==> config.mk <==
export PLATFORM = asap7
export DESIGN_NAME = frame_sched
export DESIGN_NICKNAME = d
export VERILOG_FILES = /design/src/rtl/frame_sched.sv
export SDC_FILE = /design/constraint.sdc
export NUM_CORES = 1
export LEC_CHECK = 0
export ABC_AREA = 0
export BUFFER_PORTS_ARGS = -buffer_cell BUFx2_ASAP7_75t_R
export CAP_MARGIN = 25
export CORE_ASPECT_RATIO = 1.2
export CORE_MARGIN = 1.5
export CORE_UTILIZATION = 25
export CORNER = BC
export CTS_CLUSTER_DIAMETER = 8
export DETAILED_ROUTE_END_ITERATION = 10
export SYNTH_ARGS = -nofsm -noshare
export SYNTH_HDL_FRONTEND = slang
export SYNTH_SLANG_ARGS = --single-unit
export TNS_END_PERCENT = 5
==> constraint.sdc <==
# times in ps, capacitances in fF
create_clock -name clk -period 210 [get_ports clk]
set_input_delay 21 -clock clk [delete_from_list [all_inputs] [get_ports clk]]
set_output_delay 21 -clock clk [all_outputs]
set_load 1 [all_outputs]
==> src/rtl/frame_sched.sv <==
// Line-render scheduler: issues one render request per visible-line trigger and arbitrates host access during vblank.
// Optional saturating drop counter enabled by FRAME_SCHED_OVERRUN_CNT_EN.
module frame_sched #(
  parameter int H_VIEW = 640,
  parameter int V_VIEW = 480,
  parameter int V_MAX  = 524
) (
  input  logic       clk,
  input  logic       reset_n,
  input  logic [9:0] hpos,
  input  logic [9:0] vpos,
  output logic       line_req,
  output logic [9:0] line_num,
  input  logic       line_ack,
  input  logic       line_done,
  input  logic       host_req,
  output logic       host_gnt,
  output logic       overrun,
  output logic [7:0] overrun_count,
  output logic [1:0] dbg_state
);

  // Handshake: line_req/line_num are held stable until line_ack is sampled high
  // in the REQ state; the request is consumed on that edge. line_done is a
  // single-cycle completion pulse honoured only in BUSY.

  typedef enum logic [1:0] {
    S_IDLE = 2'd0,
    S_REQ  = 2'd1,
    S_BUSY = 2'd2,
    S_HOST = 2'd3
  } state_t;

  localparam logic [9:0] H_TRIG    = 10'(H_VIEW);
  localparam logic [9:0] V_VIS_END = 10'(V_VIEW);
  localparam logic [9:0] V_LAST    = 10'(V_MAX);
  localparam logic [9:0] V_PRE     = 10'(V_VIEW - 1);

  state_t     state_q, state_d;
  logic       line_req_q, line_req_d;
  logic [9:0] line_num_q, line_num_d;
  logic       host_gnt_q, host_gnt_d;
  logic       overrun_q, overrun_d;

  logic       trigger;
  logic [9:0] target;
  logic       host_ok;

  always_comb begin
    trigger = (hpos == H_TRIG) && ((vpos < V_PRE) || (vpos == V_LAST));
    target  = (vpos == V_LAST) ? 10'd0 : vpos + 10'd1;
    // Host window is vblank only, closing before the line-0 prefetch line.
    host_ok = host_req && (vpos >= V_VIS_END) && (vpos < V_LAST);
  end

  always_comb begin
    state_d    = state_q;
    line_req_d = line_req_q;
    line_num_d = line_num_q;
    host_gnt_d = host_gnt_q;
    overrun_d  = trigger && (state_q != S_IDLE);
    case (state_q)
      S_IDLE: begin
        if (trigger) begin
          state_d    = S_REQ;
          line_req_d = 1'b1;
          line_num_d = target;
        end else if (host_ok) begin
          state_d    = S_HOST;
          host_gnt_d = 1'b1;
        end
      end
      S_REQ: begin
        if (line_ack) begin
          state_d    = S_BUSY;
          line_req_d = 1'b0;
        end
      end
      S_BUSY: begin
        if (line_done) state_d = S_IDLE;
      end
      S_HOST: begin
        if (!host_req || (vpos == V_LAST)) begin
          state_d    = S_IDLE;
          host_gnt_d = 1'b0;
        end
      end
      default: state_d = S_IDLE;
    endcase
  end

  always_ff @(posedge clk) begin
    if (!reset_n) begin
      state_q    <= S_IDLE;
      line_req_q <= 1'b0;
      line_num_q <= 10'd0;
      host_gnt_q <= 1'b0;
      overrun_q  <= 1'b0;
    end else begin
      state_q    <= state_d;
      line_req_q <= line_req_d;
      line_num_q <= line_num_d;
      host_gnt_q <= host_gnt_d;
      overrun_q  <= overrun_d;
    end
  end

`ifdef FRAME_SCHED_OVERRUN_CNT_EN
  logic [7:0] ovr_cnt_q, ovr_cnt_d;

  always_comb begin
    ovr_cnt_d = ovr_cnt_q;
    if (overrun_d && (ovr_cnt_q != 8'hFF)) ovr_cnt_d = ovr_cnt_q + 8'd1;
  end

  always_ff @(posedge clk) begin
    if (!reset_n) ovr_cnt_q <= 8'd0;
    else          ovr_cnt_q <= ovr_cnt_d;
  end

  assign overrun_count = ovr_cnt_q;
`else
  assign overrun_count = 8'd0;
`endif

  assign line_req  = line_req_q;
  assign line_num  = line_num_q;
  assign host_gnt  = host_gnt_q;
  assign overrun   = overrun_q;
  assign dbg_state = state_q;

endmodule

# --- Yosys cells after proc, flatten, opt, wreduce, memory -nomap -nowiden ---
# Index checks and enable logic that the tools add are counted.
# Widths: inputs -> output; s select.
word_totals:
  ff_bits: 15
  in_bits: 25
  output_inout_bits: 23
  word_cells: 50
op_classes:
  n_addsub: 1
  order_cmp: 3
  eq_ne: 12
  n_mux: 14
  reduce_logical: 15
ops:
  columns: ["op", "n"]
  rows:
  - ["$eq 10x10->1 const B", 2]
  - ["$ne 2x2->1 const B", 6]
  - ["$add 10x1->10 const B", 1]
  - ["$ge 10x9->1 const B", 1]
  - ["$lt 10x10->1 const B", 1]
  - ["$lt 10x9->1 const B", 1]
  - ["$mux 10", 1]
  - ["$mux 2", 5]
  - ["$pmux 2 s4", 1]
  - ["$reduce_and 4->1", 2]
  - ["$reduce_bool 2->1", 3]
  - ["$mux 1", 5]
  - ["$eq 2x2->1 const B", 2]
  - ["$logic_and 1x1->1", 4]
  - ["$pmux 1 s2", 2]
  - ["$ne 3x3->1 const B", 1]
  - ["$reduce_and 3->1", 1]
  - ["$eq 2x1->1 const B", 1]
  - ["$logic_not 2->1", 1]
  - ["$logic_or 1x1->1", 2]
  - ["$reduce_and 2->1", 1]
  - ["$logic_not 1->1", 1]

# --- Longest topological paths before layout ---
# Gate-level depths: netlist of run 1.
depth:
  ltp_word: 6
  depth_mapped: 6
  mapped_depth_nobuf: 5

# --- Worst setup path before layout of run 1 ---
# Ideal clock, no wire load.
synth_timing:
  path_type: "input -> register"
  from: "in vpos[7]"
  to: "reg line_num_q[1], in the netlist line_num[1]"
  setup_ps: 10.1
  t_arrival_ps: 166.9
  required_ps: 199.9
  path_slack_ps: 33.0
  stages: 6
  n_path_buf: 1
  path_cell_list: "OR4x1 -> OR4x2 -> OA21x2 -> BUFx6f -> OR4x1 -> OA211x2"
synth_between:
  elab_chain_cells: 4
  elab_cells_between_ends: 6
  classes_between: "order compare (1); eq/ne (1); mux (1); reduce/logical (3)"
synth_rtl:
  columns: ["item", "line_no", "text"]
  rows:
  - ["from (decl)", "11", "input logic [9:0] vpos,"]
  - ["$lt 10x9->1 or $eq 10x10->1 (tied branches)", "50, 51", null]
  - ["$logic_or 1x1->1", "50", "trigger = (hpos == H_TRIG) && ((vpos < V_PRE) || (vpos == V_LAST));"]
  - ["$logic_and 1x1->1", "50", null]
  - ["$reduce_and 2->1 (no source line)", null, null]
  - ["to (signal assigned)", "102", "line_num_q <= line_num_d;"]
  - ["to (decl)", "41", "logic [9:0] line_num_q, line_num_d;"]
# Parallel ways exist; a longest one is shown, timed or not.
# A chain may end at the register's enable or synchronous reset.

# --- Worst setup path after layout of run 1 ---
layout_timing:
  from: "reg state_q[1], in the netlist dbg_state[1]"
  to: "reg state_q[1], in the netlist dbg_state[1]"
layout_between:
  elab_chain_cells: 3
  elab_cells_between_ends: 10
  classes_between: "eq/ne (7); mux (1); reduce/logical (2)"
layout_rtl:
  columns: ["item", "line_no", "text"]
  rows:
  - ["from (decl)", "39", "state_t state_q, state_d;"]
  - ["from (signal assigned)", "100", "state_q <= state_d;"]
  - ["$eq 2x2->1, or another cell as far along", "62", "case (state_q)"]
  - ["$ne 2x2->1 (no source line) or $ne 3x3->1 (tied branches)", null, null]
  - ["$reduce_and 4->1 (no source line)", null, null]
# Parallel ways exist; a longest one is shown, timed or not.

==> results.yml, run 1 <==
outcome:
  outcome: "finished, final reports clean"
global_route:
  top_usage_layer: "M2"
  grt-ovfl-total: 0
  grt_usage_pct: 3.541
  grt_use_m4_pct: 1.643
  use_m3_pct: 6.282
  grt_pass1_vias: 1232
  grt_max_degree: 21
  use_m2_pct: 7.369
  grt_pass1_wl_um: 548
finish:
  final_cell_mix: "BUFx2, INVx1, DFFHQNx1"
  drive_above_1_share_pct: 52.02
  final_common_cell: "BUFx2"
  synthToLayoutAreaGrowth_pct: 28.30
  nets: 199
  antenna_cells: 0
clock_tree:
  cts_root_buf: "BUFx2"
  clk_latency_ps: 31
  postCtsSetupBuffers: 0
  post_cts_resized: 0
  h-tree-depth: 1
  path_clk_slew_ps: 19
  tritoncts: "done"
  cts_buffers: 3
  hold_buffers: 0
  clock_sinks: 15
  clockBufferDepth: 2
routing:
  antenna_left: 0
  wl_per_cell_um: 1.443
  drtIter0Drc: 43
  wl_um: 339
  dr.pass1.iters: 4
  vias_per_cell: 5.170
  route.detailed.drc: 0
  num_vias: 1215
setup_path:
  critical_path_class: "reg -> reg"
  end_kind: "flip-flop"
  r2r_slack_ps: 42
  required_ps: 236
  critPathLaunchType: "flip-flop"
  arrival_ps: 194
  path_max_fanout: 11
floorplanning:
  die_x_um: 10.20
  start_util_pct: 25.88
  row_count: 31
  boundaryPins: 48
  dieArea_um2: 118.8
  core-area_um2: 60.11
  fp.dieH_um: 11.64
timing:
  clock_skew_ps: 1.979
  period_needed_ps: 168.5
  worst_slew_pin_slew_ps: 60.84
  setup_viol: 0
  fmax_ghz: 5.936
  slew-limit-headroom_pct: 80.99
  period_share_pct: 80.22
  drv_slew: 0
  fin_tns_setup_ps: 0
  rsz0062_at_grt: "no"
  hold_violations: 0
synth:
  synth_area_um2: 15.56
  avgSynthCellArea_um2: 0.1170
  synth_cell_types: 27
  synthCells: 133
  synth_warnings: 1
  ys_seq_elements: 15
  seq_area_frac_synth_pct: 28.12
power:
  p_leak_uw: 0.01299
  power_uw: 211.8
  vdd_drop_max_uv: 2034
  p_per_area_mw_per_mm2: 10610
flow_run:
  cap_violations: 0
place:
  portBuffers: 39
  gp_congestion: 0.4878
  post-dp-hpwl_um: 301.5
worst_hold_path:
  min-delay-path-class: "in -> reg"
-- cells in the mapped netlist, drive strengths merged --
cell type	instances	area [um2]
AND2	6	0.5249
AND3	5	0.4374
AND4	4	0.4228
AND5	3	0.3499
AO21	5	0.4374
AO211	1	0.2333
AO221	1	0.1458
AO32	1	0.1166
BUF	13	1.108
DFFHQN	15	4.374
INV	20	0.8748
NAND2	6	0.5249
NOR2	3	0.2624
OA21	8	0.8165
OA211	12	1.400
OAI21	3	0.3499
OR2	5	0.5249
OR3	3	0.2624
OR4	10	1.064
TIELO	1	0.04374
XNOR2	4	0.6415
XOR2	4	0.6415
-- logic make-up after synthesis --
group | synth area share (%)
other | 0.2812
AND/OR/NAND/NOR | 28.12
XOR/XNOR | 8.247
flip-flops | 28.12
AO/OA/AOI/OAI | 22.49
buffers and inverters | 12.75
-- critical path, stage by stage, from the launching register on --
cell and delay [ps]:
DFFHQNx1 61, INVx1 27, OR3x1 15, AND2x2 18
AND4x1 24, AO211x2 18
-- area by class of cell --
class / count / area, um2
Tie cell: 8 / 0.3499
Tap cell: 62 / 1.808
Inverter: 20 / 0.8748
Timing Repair Buffer: 42 / 3.106
Sequential cell: 15 / 4.374
Fill cell: 331 / 40.15
Clock buffer: 4 / 0.2916
Multi-Input combinational cell: 84 / 9.156
-- final timing paths --
path	startpoint	to	cells past startpoint
worst max-delay path	dbg_state[1]$_SDFFE_PN0P_	dbg_state[1]$_SDFFE_PN0P_	5
worst min-delay path	reset_n	line_num[0]$_SDFFE_PN0P_	2
worst max register to register	dbg_state[1]$_SDFFE_PN0P_	dbg_state[1]$_SDFFE_PN0P_	5
worst min register to register	line_num[8]$_SDFFE_PN0P_	line_num[8]$_SDFFE_PN0P_	2
-- through the flow --
stage	cell area [um2]	setup WS, ps	std cells	hold WS (ps)	util, %
2_1_floorplan	15.86	32.97	140	37.24	-
3_5_place_dp	19.67	17.83	231	51.61	32.72
6_report	19.96	41.55	235	18.05	33.20
3_3_place_gp	19.67	17.21	231	52.04	32.72
4_1_cts	19.96	41.38	235	19.17	33.20
5_1_grt	19.96	35.10	235	19.19	33.20
-- power breakdown --
part / switching [uW] / internal (uW) / total, uW
combinational: 20.8 / 24.3 / 45.2
clock: 32.9 / 25.4 / 58.3
sequential: 0.627 / 108 / 108
total: 54.3 / 157 / 212
-- metal layers --
metal	vias to the layer above	routed length (um)
M7	-	0
M6	0	0
M5	0	27
M4	27	37
M3	64	143
M2	595	131
M1	529	-
-- flip-flops by register name (all words and copies together) (netlist names) --
signal,count
dbg_state,2
host_gnt,1
line_num,10
line_req,1
overrun,1
Power figures use the tool's default switching activity.
==> inputs of run 2 (changes only) <==
--- a/config.mk
+++ b/config.mk
@@ -5,7 +5,7 @@
 export SDC_FILE = /design/constraint.sdc
 export NUM_CORES = 1
 export LEC_CHECK = 0
-export ABC_AREA = 0
+export ABC_AREA = 1
 export BUFFER_PORTS_ARGS = -buffer_cell BUFx2_ASAP7_75t_R
 export CAP_MARGIN = 25
 export CORE_ASPECT_RATIO = 1.2
==> constraint.sdc (replaced) <==
# times in ps, capacitances in fF
create_clock -name clk -period 140 [get_ports clk]
set_input_delay 14 -clock clk [delete_from_list [all_inputs] [get_ports clk]]
set_output_delay 14 -clock clk [all_outputs]
set_load 1 [all_outputs]
==> run 2 against run 1 <==
The run now ends with negative setup slack unresolved. Cell count up 29%. Register-to-register slack worse by 48 ps. Maximum frequency up 15%. Cell area up 30%. Sequential cell count unchanged. Critical path type unchanged. Largest cell class unchanged. Highest routed layer unchanged.
==> results.yml, run 2 <==
clock_tree:
  path_clk_slew_ps: 20
  cts_buffers: 3
  tritoncts: "done"
  clock_sinks: 15
  cts_root_buf: "BUFx2"
  h-tree-depth: 1
  clockBufferDepth: 2
  clk_latency_ps: 32
finish:
  synthToLayoutAreaGrowth_pct: 40.73
  design_area_um2: 25.89
  nets: 261
  fillers: 408
  final_cell_mix: "BUFx2, BUFx3, INVx1"
  antenna_cells: 0
  largest_reg_flops: 10
  final_common_cell: "BUFx2"
  drive_above_1_share_pct: 44.68
timing:
  slew-limit-headroom_pct: 86.63
  period_share_pct: 104.5
  worst_slack_ps: -6.275
  period_needed_ps: 146.3
  fmax_ghz: 6.836
  rsz0062_at_grt: "yes"
  drv_slew: 0
  clock_skew_ps: 2.413
  setup_viol: 3
  finalHoldWorstSlack_ps: 0.7638
  hold_violations: 0
  worst_slew_pin_slew_ps: 42.78
place:
  portBuffers: 39
  post-dp-hpwl_um: 332.1
  gp_congestion: 0.4985
  dp_slack_ps: -23.66
  placed_area_um2: 25.28
routing:
  dr.pass1.iters: 2
  wl_per_cell_um: 1.165
  route.detailed.drc: 0
  wl_um: 353
  antenna_left: 0
  vias_per_cell: 4.571
  num_vias: 1385
  drtIter0Drc: 2
global_route:
  grt-ovfl-total: 0
  use_m2_pct: 7.141
  top_usage_layer: "M2"
  use_m3_pct: 6.322
  grt_pass1_vias: 1406
  grt_pass1_wl_um: 605
  grt_usage_pct: 3.421
  grt_max_degree: 10
  grt_use_m4_pct: 1.282
synth:
  netlist_top_cells_count: "INVx1, NAND2x1, AOI21x1, OAI21x1, NOR2x1"
  synth_top_area_share_pct: 23.77
  synth_area_um2: 18.40
  synth_top_area_cell: "DFFHQNx1"
  async_flop_share_pct: 0
  synth_flop_cell: "DFFHQNx1"
  synthCells: 164
  avgSynthCellArea_um2: 0.1122
  synth_cell_types: 23
  ys_seq_elements: 15
  synth_area_leaders: "DFFHQNx1, AOI21x1, OAI21x1"
  seq_area_frac_synth_pct: 23.77
  synthMostInstantiatedCell: "INVx1"
  synth_warnings: 1
floorplanning:
  dieArea_um2: 134.3
  fp.dieH_um: 12.40
  row_count: 34
  boundaryPins: 48
  die_x_um: 10.83
  start_util_pct: 25.78
  core-area_um2: 71.38
setup_path:
  worst_path_max_delay_cell: "DFFHQNx1"
  path_cells: "INVx2, AND3x1, AOI21x1, OAI21x1, INVx1, NAND2x1, NOR2x1, NOR2x2"
  required_ps: 167
  path_max_fanout: 4
  end_kind: "flip-flop"
  arrival_ps: 173
  critical_path_class: "reg -> reg"
  critPathMaxStageDelay_ps: 47
  critPathLaunchType: "flip-flop"
power:
  p_seq_share_pct: 30.0
  vdd_drop_max_uv: 5449
  p_per_area_mw_per_mm2: 25770
  p_leak_uw: 0.01620
  clkPwrFrac_pct: 13.4
  comb_power_share_pct: 56.6
  p_sw_share_pct: 39.84
  p_sw_uw: 265.9
  internal_power_uw: 401.4
worst_hold_path:
  min-delay-path-class: "in -> reg"
flow_run:
  cap_violations: 0
outcome:
  outcome: "finished with violations"
  violations: "negative setup slack"
run 2: cell count changes after synthesis, sizes merged, moves of 3 or more:
cell and delta:
NOR2 +19, INV +9, XNOR2 -3, OAI21 +14
OA211 -12, OA21 -5, AO21 -3, AOI21 +17
OR2 -5, AND5 -3, NAND2 +17, OR4 -10
AND4 -3
run 2: power groups by stage:
stage                     sequential [uW]  combinational, uW  clock [uW]
after CTS                             201                379        90.9
after global placement                206                355           0
final                                 200                378        89.3
after floorplan                       195                256           0
after global routing                  202                398        96.4
after detailed placement              206                355           0
run 2: final timing paths:
kind	start	end	slack (ps)	cells past startpoint
setup / recovery	dbg_state[1]$_SDFFE_PN0P_	dbg_state[1]$_SDFFE_PN0P_	-6	8
hold / removal	line_ack	line_req$_SDFFE_PN0P_	0.8	3
setup reg to reg	dbg_state[1]$_SDFFE_PN0P_	dbg_state[1]$_SDFFE_PN0P_	-6	8
hold reg to reg	line_num[9]$_SDFFE_PN0P_	line_num[9]$_SDFFE_PN0P_	42	2
run 2: stage by stage:
stage / setup TNS, ps / utilization (%) / std cells / power, uW
4_1_cts: -8.927 / 36.19 / 303 / 670.8
2_1_floorplan: -98.29 / - / 171 / 451.6
6_report: -9.888 / 36.27 / 303 / 667.3
3_3_place_gp: -261.1 / 35.42 / 297 / 560.5
3_5_place_dp: -272.8 / 35.42 / 297 / 560.8
5_1_grt: -55.74 / 36.27 / 303 / 696.2
run 2: final cells by class:
class	instances	area, um2	share of cell area [%]
tie	8	0.3499	1.351
multi-input combinational	106	11.71	45.21
timing repair buffer	73	5.861	22.64
sequential	15	4.389	16.95
inverter	29	1.312	5.068
tap	68	1.983	7.658
clock buffer	4	0.2916	1.126
run 2: kinds of logic after synthesis:
| kind of cell | after synthesis | share of synthesized area, % |
|---|---|---|
| xor gates and xnor gates | 5 | 4.358 |
| other | 1 | 0.2377 |
| buffers and inverters | 42 | 13.00 |
| AOI/OAI and AO/OA | 39 | 24.17 |
| DFF | 15 | 23.77 |
| and+or+nand+nor | 62 | 34.47 |
run 2: repair_timing:
action	CTS	global route
gates resized for setup	4	1
setup endpoints to repair	10	11
setup buffers	1	0
hold endpoints to repair	4	0
hold buffers	1	0
pin swaps	7	1
run 2: critical path: cells and delay by family (launching register included):
family / cells / cell delay, ps
and+or+nand+nor: 4 / 50
buffers and inverters: 2 / 23
DFF: 1 / 47
AOI/OAI and AO/OA: 2 / 19
run 2: layer usage:
metal	part of all wire (%)	wire length, um
M2	41	145
M3	42	148
M4	8.2	29
M5	8.8	31
M6	0	0
M7	0	0
==> inputs of run 3 (changes only) <==
--- a/config.mk
+++ b/config.mk
@@ -14,6 +14,7 @@
 export CORNER = BC
 export CTS_CLUSTER_DIAMETER = 8
 export DETAILED_ROUTE_END_ITERATION = 10
+export REMOVE_ABC_BUFFERS = 1
 export SYNTH_ARGS = -nofsm -noshare
 export SYNTH_HDL_FRONTEND = slang
 export SYNTH_SLANG_ARGS = --single-unit
==> run 3 against run 2 <==
The flow still finishes with violations (negative setup slack). Sequential cell count unchanged. Hold slack better by 8.9 ps. Die area unchanged. First-iteration DRC count down 100%. Via count up 4.3%. Wire length up 1.1%. Cell count up 0.33%. Setup slack better by 0.42 ps. Largest cell class unchanged.
==> results.yml, run 3 (synthesis gave the netlist of run 2 again) <==
finish:
  final_util_pct: 36.25
  multi_input_area_um2: 11.59
  design_area_um2: 25.88
  layoutNonFillerInstCount: 304
  antenna_cells: 0
  nets: 262
  fillers: 415
  largest_reg_flops: 10
  final_cell_mix: "BUFx2, BUFx3, INVx1"
  seq_area_um2: 4.374
  final_common_cell: "BUFx2"
  synthToLayoutAreaGrowth_pct: 40.65
  drive_above_1_share_pct: 44.07
worst_hold_path:
  min-delay-path-class: "in -> reg"
power:
  p_seq_share_pct: 30.1
  comb_power_share_pct: 55.9
  vdd_drop_max_uv: 4907
  p_sw_uw: 258.6
  clkPwrFrac_pct: 14.0
  p_sw_share_pct: 39.96
  p_per_area_mw_per_mm2: 25000
  internal_power_uw: 388.4
  p_leak_uw: 0.01623
floorplanning:
  boundaryPins: 48
  fp.dieH_um: 12.40
  die_x_um: 10.83
  core-area_um2: 71.38
  dieArea_um2: 134.3
  start_util_pct: 25.78
  row_count: 34
clock_tree:
  clk_latency_ps: 32
  path_clk_slew_ps: 20
  cts_buffers: 3
  clock_sinks: 15
  tritoncts: "done"
  h-tree-depth: 1
  clockBufferDepth: 2
  cts_root_buf: "BUFx2"
setup_path:
  arrival_ps: 172
  required_ps: 166
  end_kind: "flip-flop"
  r2r_end: "dbg_state[1]$_SDFFE_PN0P_"
  critPathLaunchType: "flip-flop"
  r2r-start: "dbg_state[0]$_SDFFE_PN0P_"
  path_max_fanout: 5
  critical_path_class: "reg -> reg"
  crit_path_start: "dbg_state[0]$_SDFFE_PN0P_"
  critPathCapture: "dbg_state[1]$_SDFFE_PN0P_"
  reg2regPathDepth: 8
  r2r_slack_ps: -6
global_route:
  grt_pass1_wl_um: 601
  grt_usage_pct: 3.374
  grt_pass1_vias: 1462
  grt-ovfl-total: 0
  grt_max_degree: 10
routing:
  num_vias: 1445
  routedLengthm2_um: 139
  vias_per_cell: 4.753
  route.detailed.drc: 0
  wl_per_cell_um: 1.174
  dr.pass1.iters: 1
  m3_length_um: 161
  wl_um: 357
  top_layer: "M5"
  antenna_left: 0
  routed-wl-m4_um: 27
  drtIter0Drc: 0
place:
  placed_area_um2: 25.25
  dpl.cell_count: 296
  gp_congestion: 0.5034
  post-dp-hpwl_um: 337.5
  portBuffers: 39
timing:
  worst_slew_pin_slew_ps: 48.25
  period_needed_ps: 145.9
  period_share_pct: 104.2
  drv_slew: 0
  hold_violations: 0
  worst_slack_ps: -5.851
  slew-limit-headroom_pct: 84.92
  rsz0062_at_grt: "yes"
  fmax_ghz: 6.856
  fin_tns_setup_ps: -14.32
  clock_skew_ps: 2.108
  setup_viol: 10
flow_run:
  cap_violations: 0
outcome:
  outcome: "finished with violations"
  violations: "negative setup slack"
run 3: final cells by class:
class | count | share of cell area [%]
well taps | 68 | 7.662
clock buffers | 4 | 1.127
repair buffers | 74 | 23.15
tie cells | 8 | 1.352
inverters | 29 | 5.014
flip-flops and latches | 15 | 16.90
multi-input cells | 106 | 44.79
run 3: power groups by stage:
stage               Clock (uW)  Sequential, uW  Combinational (uW)
floorplan                    0             203                 203
global placement             0             202                 348
detailed placement           0             201                 349
CTS                       91.8             195                 365
global route              95.9             196                 381
finish                    90.8             194                 362
run 3: repair_timing:
action                                  4_1_cts  5_1_grt
setup buffers                                 2        0
pin swaps                                    12        3
hold buffers                                  2        0
endpoints found under the setup margin       10       10
gates resized for setup                       1        0
hold endpoints to repair                      5        0
run 3: how the worst min path moves through the flow:
stage	from	endpoint	slack, ps	cells after the start
floorplan	reset_n	line_num[8]$_SDFFE_PN0P_	13	2
global placement	reset_n	line_num[8]$_SDFFE_PN0P_	34	3
detailed placement	reset_n	line_num[8]$_SDFFE_PN0P_	34	3
CTS	reset_n	line_num[8]$_SDFFE_PN0P_	9	4
global route	reset_n	line_num[8]$_SDFFE_PN0P_	10	4
finish	reset_n	line_num[8]$_SDFFE_PN0P_	10	4
run 3: critical path: stages, from the launching register on:
cell and delay, ps:
DFFHQNx1 49, BUFx3 20, NOR2x1 9, INVx1 8, OAI21x1 15, INVx1 10
NAND2x1 10, NOR2x1 12, NOR2x2 8
run 3: routing by layer:
metal / vias to the layer above / GRT usage [%]
M1: 634 / -
M2: 709 / 6.743
M3: 75 / 6.437
M4: 27 / 1.136
M5: 0 / 2.291
M6: 0 / 0
M7: - / 0
run 3: per-stage QoR:
| step | hold WS (ps) | total power, uW | setup slack, ps |
|---|---|---|---|
| floorplan | 13.07 | 406.4 | -54.99 |
| global placement | 33.62 | 549.6 | -25.29 |
| detailed placement | 33.78 | 550.3 | -26.88 |
| CTS | 8.767 | 651.7 | -6.505 |
| global route | 10.16 | 672.3 | -16.03 |
| finish | 9.705 | 647.0 | -5.851 |
